--- config.mk ---
export PLATFORM = asap7
export DESIGN_NAME = misr_signature_analyzer
export DESIGN_NICKNAME = d
export VERILOG_FILES = /design/src/rtl/misr_signature_analyzer.sv
export SDC_FILE = /design/constraint.sdc
export NUM_CORES = 1
export LEC_CHECK = 0
export ABC_CLOCK_PERIOD_IN_PS = 412
export BUFFER_PORTS_ARGS = -buffer_cell BUFx2_ASAP7_75t_R
export CAP_MARGIN = 20
export CORE_MARGIN = 1
export CORE_UTILIZATION = 40
export CORNER = WC
export DETAILED_ROUTE_END_ITERATION = 16
export GPL_TIMING_DRIVEN = 0
export PLACE_DENSITY_LB_ADDON = 0.25
export RECOVER_POWER = 100
export SYNTH_ARGS = -nofsm -noshare
export SYNTH_HDL_FRONTEND = slang
export SYNTH_SLANG_ARGS = --single-unit
--- constraint.sdc ---
# times in ps, capacitances in fF
create_clock -name clk -period 412 [get_ports clk]
set_clock_uncertainty 5 [all_clocks]
set_input_delay 0 -clock clk [delete_from_list [all_inputs] [get_ports clk]]
set_output_delay 0 -clock clk [all_outputs]
set_load 2 [all_outputs]
--- src/rtl/misr_signature_analyzer.sv ---
// MISR response compactor for the BIST chain.
// Folds NUM_PATTERNS words into a signature and compares it with golden.
module misr_signature_analyzer #(
  parameter int               WIDTH        = 7,
  parameter logic [WIDTH-1:0] POLY         = 7'h03,
  parameter int               NUM_PATTERNS = 127,
  parameter int               CNT_W        = 8
) (
  input  logic             clk,
  input  logic             rst_n,
  input  logic             start,
  input  logic [WIDTH-1:0] golden,
  input  logic             din_valid,
  input  logic [WIDTH-1:0] din,
  output logic             busy,
  output logic             done,
  output logic             pass,
  output logic [WIDTH-1:0] signature,
  output logic [CNT_W-1:0] count
);

  typedef enum logic [1:0] {
    IDLE,
    RUN,
    CHECK,
    DONE
  } state_t;

  localparam logic [CNT_W-1:0] LAST =
    CNT_W'(NUM_PATTERNS - 1);

  state_t           state_q, state_d;
  logic [WIDTH-1:0] sig_q, sig_d;
  logic [WIDTH-1:0] gold_q, gold_d;
  logic [CNT_W-1:0] cnt_q, cnt_d;
  logic             busy_q, busy_d;
  logic             done_q, done_d;
  logic             pass_q, pass_d;
  logic [WIDTH-1:0] misr_nxt;
  logic             fb;

  // Shift up, fold the MSB back through the taps, then absorb the word.
  always_comb begin
    fb       = sig_q[WIDTH-1];
    misr_nxt = {sig_q[WIDTH-2:0], 1'b0}
             ^ (POLY & {WIDTH{fb}})
             ^ din;
  end

  always_comb begin
    state_d = state_q;
    sig_d   = sig_q;
    gold_d  = gold_q;
    cnt_d   = cnt_q;
    busy_d  = busy_q;
    done_d  = done_q;
    pass_d  = pass_q;
    unique case (state_q)
      IDLE, DONE: begin
        if (start) begin
          sig_d   = '0;
          cnt_d   = '0;
          gold_d  = golden;
          done_d  = 1'b0;
          pass_d  = 1'b0;
          busy_d  = 1'b1;
          state_d = RUN;
        end
      end
      RUN: begin
        if (din_valid) begin
          sig_d = misr_nxt;
          cnt_d = cnt_q + 1'b1;
          if (cnt_q == LAST) state_d = CHECK;
        end
      end
      CHECK: begin
        pass_d  = (sig_q == gold_q);
        done_d  = 1'b1;
        busy_d  = 1'b0;
        state_d = DONE;
      end
      default: state_d = IDLE;
    endcase
  end

  always_ff @(posedge clk or negedge rst_n) begin
    if (!rst_n) begin
      state_q <= IDLE;
      sig_q   <= '0;
      gold_q  <= '0;
      cnt_q   <= '0;
      busy_q  <= 1'b0;
      done_q  <= 1'b0;
      pass_q  <= 1'b0;
    end else begin
      state_q <= state_d;
      sig_q   <= sig_d;
      gold_q  <= gold_d;
      cnt_q   <= cnt_d;
      busy_q  <= busy_d;
      done_q  <= done_d;
      pass_q  <= pass_d;
    end
  end

  assign busy      = busy_q;
  assign done      = done_q;
  assign pass      = pass_q;
  assign signature = sig_q;
  assign count     = cnt_q;

endmodule

==> results of run 1 <==
==> worst max-delay path: cells and delay by family (launching register included) <==
family          cells  cell delay (ps)
compound gates      2              118
buf+inv             3              103
flops               1               96
simple gates        1               67
==> Yosys cell counts (2+ instances only) <==
master | instances | area (sq um)
DFFASRHQNx1 | 27 | 10.24
INVx1 | 21 | 0.9185
AO21x1 | 15 | 1.312
XNOR2x2 | 15 | 2.406
NOR2x1 | 9 | 0.7873
AO32x1 | 8 | 0.9331
AND3x1 | 7 | 0.6124
BUFx2 | 7 | 0.5103
OR3x1 | 6 | 0.5249
AND2x2 | 5 | 0.4374
AND4x1 | 3 | 0.3062
NAND2x1 | 3 | 0.2624
BUFx6f | 2 | 0.2916
OAI21x1 | 2 | 0.2333
==> state kept, by name (all words and copies together) (netlist names) <==
signal and cells:
gold_q 7, signature 7, busy 1, done 1, count 8, pass 1
state_q 2
==> cells by family after synthesis <==
logic type / Yosys count
and+or+nand+nor: 40
buffers and inverters: 33
AOI/OAI and AO/OA: 31
DFF: 27
xor gates and xnor gates: 16
other: 1
==> power by group <==
group / internal [mW] / switching [mW]
Combinational: 0.0485 / 0.0297
Clock: 0.00706 / 0.0195
Sequential: 0.0650 / 0.0142
Total: 0.120 / 0.0634
==> placed cells by master, fill, tap and decap left out <==
cell / netlist / routed
TIEHIx1: 1 / 27
AO21x1: 15 / 15
OA211x2: 1 / 1
AND3x1: 7 / 7
AO221x2: 1 / 1
OR3x1: 6 / 7
INVx2: 1 / 1
OR4x2: 1 / 1
AND4x1: 3 / 3
AND2x2: 5 / 5
OR2x2: 1 / 1
AO32x1: 8 / 8
AND4x2: 1 / 1
AND2x4: 1 / 1
OR4x1: 1 / 1
NOR2x1: 9 / 9
INVx4: 0 / 1
OAI21x1: 2 / 2
XNOR2x2: 15 / 15
XNOR2x1: 1 / 1
BUFx3: 1 / 1
BUFx2: 7 / 76
DFFASRHQNx1: 27 / 27
OR5x1: 1 / 1
OA33x2: 1 / 1
AO21x2: 1 / 1
INVx3: 1 / 1
INVx1: 21 / 21
AO22x1: 1 / 1
AOI21x1: 1 / 1
NAND2x1: 3 / 3
==> repair_timing <==
action,in CTS,in global routing
hold buffers,29,0
resized for setup,0,0
setup buffers,0,0
endpoints found under the hold margin,48,0
==> path summary, 6_finish.rpt <==
kind | endpoint
worst max-delay path | count[2]
worst min-delay path | signature[0]
worst max register to register | count[2]
worst min register to register | busy
max in group asynchronous | state_q[0]
min in group asynchronous | signature[1]
==> per-layer routing <==
layer | GRT usage | wire length, um
M3 | 0.1226 | 211
M5 | 0.02207 | 15
M6 | 0 | 0
M2 | 0.1351 | 160
M7 | 0 | 0
M4 | 0.01220 | 25
==> metrics by stage <==
stage | hold WS [ps] | utilization | std cells
6_report | 2.192 | 0.5471 | 296
5_1_grt | 1.391 | 0.5471 | 296
4_1_cts | 0.2726 | 0.5501 | 296
3_5_place_dp | 31.43 | 0.5049 | 263
3_3_place_gp | 31.10 | 0.5049 | 263
2_1_floorplan | -33.25 | - | 174
==> final cells by class <==
| type | instances | area share |
|---|---|---|
| clock inverter | 1 | 0.002987 |
| multi-input combinational | 87 | 0.3255 |
| buffer | 10 | 0.02539 |
| inverter | 23 | 0.03584 |
| tap | 54 | 0.05376 |
| timing repair buffer | 64 | 0.1593 |
| clock buffer | 3 | 0.007466 |
| sequential | 27 | 0.3494 |
| tie | 27 | 0.04032 |
==> results.toml, run 1 <==
[finish]
layout-drive-gt1-share = 0.4463
nets = 261
fin_area_sq_um = 29.29
syn_to_final_growth_pct = 34.56
multiInputGateArea_sq_um = 9.535
fillers = 339
seq_area_sq_um = 10.24
insertedDiodeCount = 0

[timing]
max_freq_mhz = 2570
setup_viol = 0
finalHoldViolations = 0
timing.final.crit_period_ps = 389.1
rsz0062_at_grt = "no"
maxSlewHeadroom = 0.4338
setup_tns_ps = 0
final.setup.worst_slack_ps = 22.92
tightest_slew_ps = 181.2
min_period_over_period = 0.9444
maxSlewViolCount = 0

[detailed_routing]
first_pass_iters = 3
vias = 1673
vias_per_cell = 5.652
wl_um = 412
wl_per_cell_um = 1.392
drt_first_iter_violations = 29
drtAntennaViolNets = 0
drc = 0

[power]
p_per_area_nw_per_um2 = 6287
p_leak_nw = 280.5
ir_worst_vdd_mv = 1.717
p_total_uw = 184.2

[grt]
grt_pass1_wl_um = 679
grt_use_total = 0.06005
grt_start_max_net_pins = 28
grt-ovfl-total = 0
grt_pass1_vias = 1599

[flow_run]
timing.max_cap.violations = 0

[synthesis]
post_synth_inst_count = 148
ys_ff_latch = 27
synthFlopType = "DFFASRHQNx1"
synth_compound_area_frac = 0.1494
post_synth_and_or_nand_nor_area_fraction = 0.1708
synth_warnings = 1
synthXorXnorAreaFrac = 0.1186
ys_seq_area_frac = 0.4702
ys_types = 32
syn-cell-area_sq_um = 21.77
synth-adder-area-share = 0
postSynthAreaPerCell_sq_um = 0.1471
synth_comb_area_leader = "simple AND/OR/NAND/NOR gates"
synthArstFlopShare = 1.000

[clock_tree]
clock_latency_ps = 79
cts.sinks = 27
htreeDepth = 1
root_buffer = "BUFx2"
cts_buffer_depth = 2
cts_buffers = 3
cts_tree = "done"
clk_pin_slew_ps = 78

[die]
die_x_um = 9.376
start_util = 0.4066
fp.dieH_um = 9.376
io_pins = 36
coreArea_sq_um = 53.54
die_area_sq_um = 87.91
core.rowCount = 27

[setup_path]
crit_path_start = "state_q[1]"
cp.arrival_ps = 465
cp-start-kind = "flip-flop"
rr_worst_depth = 6
worstPathRequired_ps = 488
critPathKind = "reg -> reg"
crit_chain = "BUFx2 > INVx3 > OR3x1 > AO32x1 > OA211x2 > BUFx2"
end_kind = "flip-flop"
critPathSlowestCell = "DFFASRHQNx1"
crit_path_max_incr_delay_ps = 96
rr_startpoint = "state_q[1]"
reg2reg_slack_ps = 23
worst-path-max-fanout = 9
path_common_cell = "BUFx2"

[placement]
io_buffers = 35
place_area_sq_um = 27.03
place_congestion = 0.5124
dp_slack_ps = 33.29
detailed_place_hpwl_um = 302.2

[min_path]
min-delay-start = "din_valid"
hp-class = "in -> reg"
holdPathStages = 4

[status]
status = "finished clean"
No activity file was read; power rests on OpenSTA's default activity.
==> run 2: changes to the inputs <==
- ABC_CLOCK_PERIOD_IN_PS: 412 -> 320
- clock period: 412 -> 320 ps (I/O delays scaled with it)
==> results.toml, run 2 (synthesized netlist as in run 1, its figures left out) <==
[clock_tree]
clk_pin_slew_ps = 76
root_buffer = "BUFx2"
htreeDepth = 1
cts_tree = "done"
clock_latency_ps = 78
cts_buffer_depth = 2
cts.sinks = 27
cts_buffers = 3

[placement]
io_buffers = 35
place_area_sq_um = 27.22
post-place-cells = 263
place_congestion = 0.5164
detailed_place_hpwl_um = 302.7

[detailed_routing]
wl_um = 435
drtAntennaViolNets = 0
vias = 1769
wl_per_cell_um = 1.381
drt_first_iter_violations = 23
drc = 0
first_pass_iters = 2
vias_per_cell = 5.616

[timing]
finalHoldViolations = 0
maxSlewHeadroom = 0.4410
final.setup.worst_slack_ps = -28.43
min_period_over_period = 1.089
hold_slack_ps = 1.983
maxSlewViolCount = 0
max_freq_mhz = 2870
rsz0062_at_grt = "yes"
setup_viol = 23
timing.final.crit_period_ps = 348.4
tightest_slew_ps = 178.9

[power]
netSwitchingFraction = 0.3446
p_switching_uw = 83.10
internal_power_uw = 157.7
power.share.clock = 0.139
p_seq_frac = 0.407
p_leak_nw = 353.7
ir_worst_vdd_mv = 1.859
p_per_area_nw_per_um2 = 7531
pwr-share-comb = 0.454
p_total_uw = 241.1

[finish]
nets = 280
multiInputGateArea_sq_um = 10.07
mostFrequentLayoutCells = "BUFx2, DFFASRHQNx1, TIEHIx1, INVx1"
fin_area_sq_um = 32.02
syn_to_final_growth_pct = 47.09
insertedDiodeCount = 0
largest_reg_flops = 8
final_common_cell = "BUFx2"
layout-drive-gt1-share = 0.5211
seq_area_sq_um = 10.24
fin_cells = 315
fillers = 320

[die]
core.rowCount = 27
die_x_um = 9.376
coreArea_sq_um = 53.54
die_area_sq_um = 87.91
start_util = 0.4066
fp.dieH_um = 9.376
io_pins = 36

[setup_path]
critPathKind = "reg -> reg"
rr_worst_depth = 6
rr_startpoint = "state_q[1]"
worstPathRequired_ps = 368
timing.rr.end = "count[0]"
reg2reg_slack_ps = -28
cp.arrival_ps = 396
crit_chain = "BUFx6f > XNOR2x1 > NAND2x1 > BUFx3 > AND3x1 > AO21x1"
crit_path_max_incr_delay_ps = 109
worst-path-max-fanout = 4
cp-start-kind = "flip-flop"
end_kind = "flip-flop"
critPathSlowestCell = "DFFASRHQNx1"
crit_path_start = "state_q[1]"

[grt]
grt_pass1_wl_um = 722
grt_use_total = 0.06285
grt-ovfl-total = 0
grt_start_max_net_pins = 28
grt_pass1_vias = 1650

[status]
status = "finished with violations"
violations = "setup timing"

[flow_run]
timing.max_cap.violations = 0

[min_path]
hp-class = "in -> async"
[run 2: cell count changes in the layout (fill, tap and decap cells not counted), moves of 2 or more]
cell / change
AND2x4: +2
BUFx12f: +2
AND2x2: -2
BUFx2: +11
BUFx6f: +5
NOR2x2: +7
NOR2x1: -7
[run 2: layer usage]
metal / up-vias / wire length, um / GRT usage
M5: 0 / 20 / 0.02845
M6: 0 / 0 / 0
M7: - / 0 / 0
M2: 970 / 166 / 0.1380
M3: 85 / 220 / 0.1276
M1: 689 / - / -
M4: 25 / 27 / 0.01220
[run 2: critical path, delay by kind of cell (launching register included)]
family,cells,cell delay (ps)
AOI/OAI and AO/OA,1,25
xor gates and xnor gates,1,36
and+or+nand+nor,2,72
buffers and inverters,2,75
DFF,1,109
[run 2: power by group through the flow]
stage	Sequential, mW	Clock (mW)	Combinational [mW]
after floorplan	0.101	0	0.0767
after global placement	0.104	0	0.0983
after detailed placement	0.104	0	0.0987
after CTS	0.0977	0.0344	0.109
after global routing	0.0995	0.0360	0.114
final	0.0982	0.0336	0.109
[run 2: stage by stage]
stage / setup slack, ps / TNS (ps) / utilization
after global placement: -46.05 / -481.9 / 0.5084
after global routing: -35.83 / -473.7 / 0.5980
after floorplan: -29.35 / -222.8 / -
final: -28.43 / -265.8 / 0.5980
after detailed placement: -46.20 / -492.0 / 0.5084
after CTS: -24.08 / -256.2 / 0.5858
[run 2: worst max-delay path by stage]
stage          endpoint  slack [ps]
4_1_cts        count[0]         -24
3_3_place_gp   count[7]         -46
6_report       count[0]         -28
3_5_place_dp   count[2]         -46
2_1_floorplan  count[7]         -29
5_1_grt        count[0]         -36
[run 2: final cells by class]
| class | instances | share of cell area |
|---|---|---|
| multi-input combinational | 87 | 0.3147 |
| tap | 54 | 0.04918 |
| clock inverter | 1 | 0.002732 |
| clock buffer | 3 | 0.006831 |
| buffer | 3 | 0.01730 |
| timing repair buffer | 90 | 0.2190 |
| inverter | 23 | 0.03370 |
| tie | 27 | 0.03689 |
| sequential | 27 | 0.3197 |
[run 2: what timing repair did]
item                                    4_1_cts  5_1_grt
pin swaps                                    16        7
resized for setup                            15        8
gates cloned                                  1        0
hold buffers                                 34        0
setup buffers                                17        3
endpoints found under the hold margin        46        0
endpoints found under the setup margin       24       25
==> run 3: changes to the inputs <==
==> constraint.sdc (replaced) <==
# times in ps, capacitances in fF
create_clock -name clk -period 320 [get_ports clk]
set_clock_uncertainty 5 [all_clocks]
set_input_delay 96 -clock clk [delete_from_list [all_inputs] [get_ports clk]]
set_output_delay 96 -clock clk [all_outputs]
set_load 2 [all_outputs]
==> results.toml, run 3 (synthesized netlist as in run 1, its figures left out) <==
[die]
die_area_sq_um = 87.91
fp.dieH_um = 9.376
core.rowCount = 27
io_pins = 36
start_util = 0.4066
die_x_um = 9.376
coreArea_sq_um = 53.54

[timing]
maxSlewHeadroom = 0.4358
maxSlewViolCount = 0
tightest_slew_ps = 180.5
timing.final.crit_period_ps = 375.4
min_period_over_period = 1.173
finalHoldViolations = 0
rsz0062_at_grt = "yes"
setup_viol = 44
max_freq_mhz = 2664
final.setup.worst_slack_ps = -55.44

[detailed_routing]
wl_m2_um = 167
vias_per_cell = 5.605
wl_um = 453
drtAntennaViolNets = 0
wl_m4_um = 38
drt_first_iter_violations = 18
wl_m3_um = 227
vias = 1715
first_pass_iters = 2
drc = 0
wl_per_cell_um = 1.480

[finish]
layout-drive-gt1-share = 0.5079
syn_to_final_growth_pct = 46.62
insertedDiodeCount = 0
nets = 271
postLayoutCoreUtil = 0.5961
final_common_cell = "BUFx2"
mostFrequentLayoutCells = "BUFx2, DFFASRHQNx1, TIEHIx1, BUFx3, INVx1"
largest_reg_flops = 8
fin_cells = 306

[clock_tree]
clock_latency_ps = 79
cts_buffers = 3
root_buffer = "BUFx2"
htreeDepth = 1
hold_buffers = 0
cts_tree = "done"
clk_pin_slew_ps = 78
cts_buffer_depth = 2
cts.sinks = 27

[setup_path]
cp.arrival_ps = 274
worstPathRequired_ps = 219
end_kind = "output pin"
critPathKind = "reg -> out"
worst-path-max-fanout = 4
cp-start-kind = "flip-flop"

[min_path]
hp-class = "in -> reg"

[power]
ir_worst_vdd_mv = 2.122
p_leak_nw = 374.5
p_per_area_nw_per_um2 = 8319

[grt]
grt_use_total = 0.06377
grt-ovfl-total = 0
grt_start_max_net_pins = 28
grt_pass1_wl_um = 722
grt_pass1_vias = 1634

[placement]
place_congestion = 0.5164
dp_slack_ps = -58.39
detailed_place_hpwl_um = 302.7
io_buffers = 35
post-place-cells = 263

[flow_run]
timing.max_cap.violations = 0

[status]
status = "finished with violations"
violations = "setup timing"
[run 3: changes by cell type in the layout (fill, tap and decap cells not counted)]
cell,before,now
BUFx2,87,56
BUFx3,1,21
BUFx6f,5,7
AND3x1,7,6
AND3x4,0,1
BUFx4,1,0
BUFx4f,0,1
INVx2,1,2
INVx3,2,1
[run 3: power breakdown]
part / internal (mW) / switching [mW]
logic: 0.0837 / 0.0508
registers: 0.0836 / 0.0128
clock network: 0.00909 / 0.0251
[run 3: area by class of cell]
cell class	count	area, sq um
Tie cell	27	1.181
Multi-Input combinational cell	87	10.19
Inverter	23	1.064
Buffer	3	0.5540
Tap cell	54	1.575
Fill cell	307	21.62
Clock inverter	1	0.08748
Clock buffer	3	0.2187
Sequential cell	27	10.24
Timing Repair Buffer	81	6.809
[run 3: final timing paths]
check                          start           end  slack (ps)  cells past startpoint
max                         count[4]      count[4]         -55                      2
min                        golden[4]     gold_q[4]          25                      2
max reg2reg                 count[1]      count[7]         -53                      5
min reg2reg                     busy          busy          97                      2
max in group asynchronous      rst_n      count[3]         235                      1
min in group asynchronous      rst_n  signature[1]          29                      1
[run 3: worst max-delay path: stages, from the launching register on]
cell and delay, ps:
DFFASRHQNx1 129, INVx1 32, BUFx3 36
[run 3: stage by stage]
| step | hold slack, ps | total power [mW] | setup TNS (ps) | area (sq um) |
|---|---|---|---|---|
| 2_1_floorplan | 62.75 | 0.1775 | -222.8 | 23.09 |
| 3_3_place_gp | 80.28 | 0.2022 | -510.2 | 27.22 |
| 3_5_place_dp | 81.17 | 0.2027 | -529.4 | 27.22 |
| 4_1_cts | 25.27 | 0.2587 | -888.0 | 30.72 |
| 5_1_grt | 22.44 | 0.2739 | -1206 | 31.92 |
| 6_report | 24.52 | 0.2655 | -856.4 | 31.92 |
[run 3: routing by layer]
| metal | up-vias | part of all wire | global-route usage |
|---|---|---|---|
| M7 | - | 0 | 0 |
| M1 | 671 | - | - |
| M2 | 930 | 0.37 | 0.1369 |
| M6 | 0 | 0 | 0 |
| M4 | 25 | 0.084 | 0.01360 |
| M5 | 0 | 0.044 | 0.02795 |
| M3 | 89 | 0.50 | 0.1319 |
[run 3: timing repair]
action	in CTS	in global routing
gates cloned	1	1
gates resized for setup	37	12
setup buffers	36	8
pin swaps	22	11
setup endpoints to repair	42	44
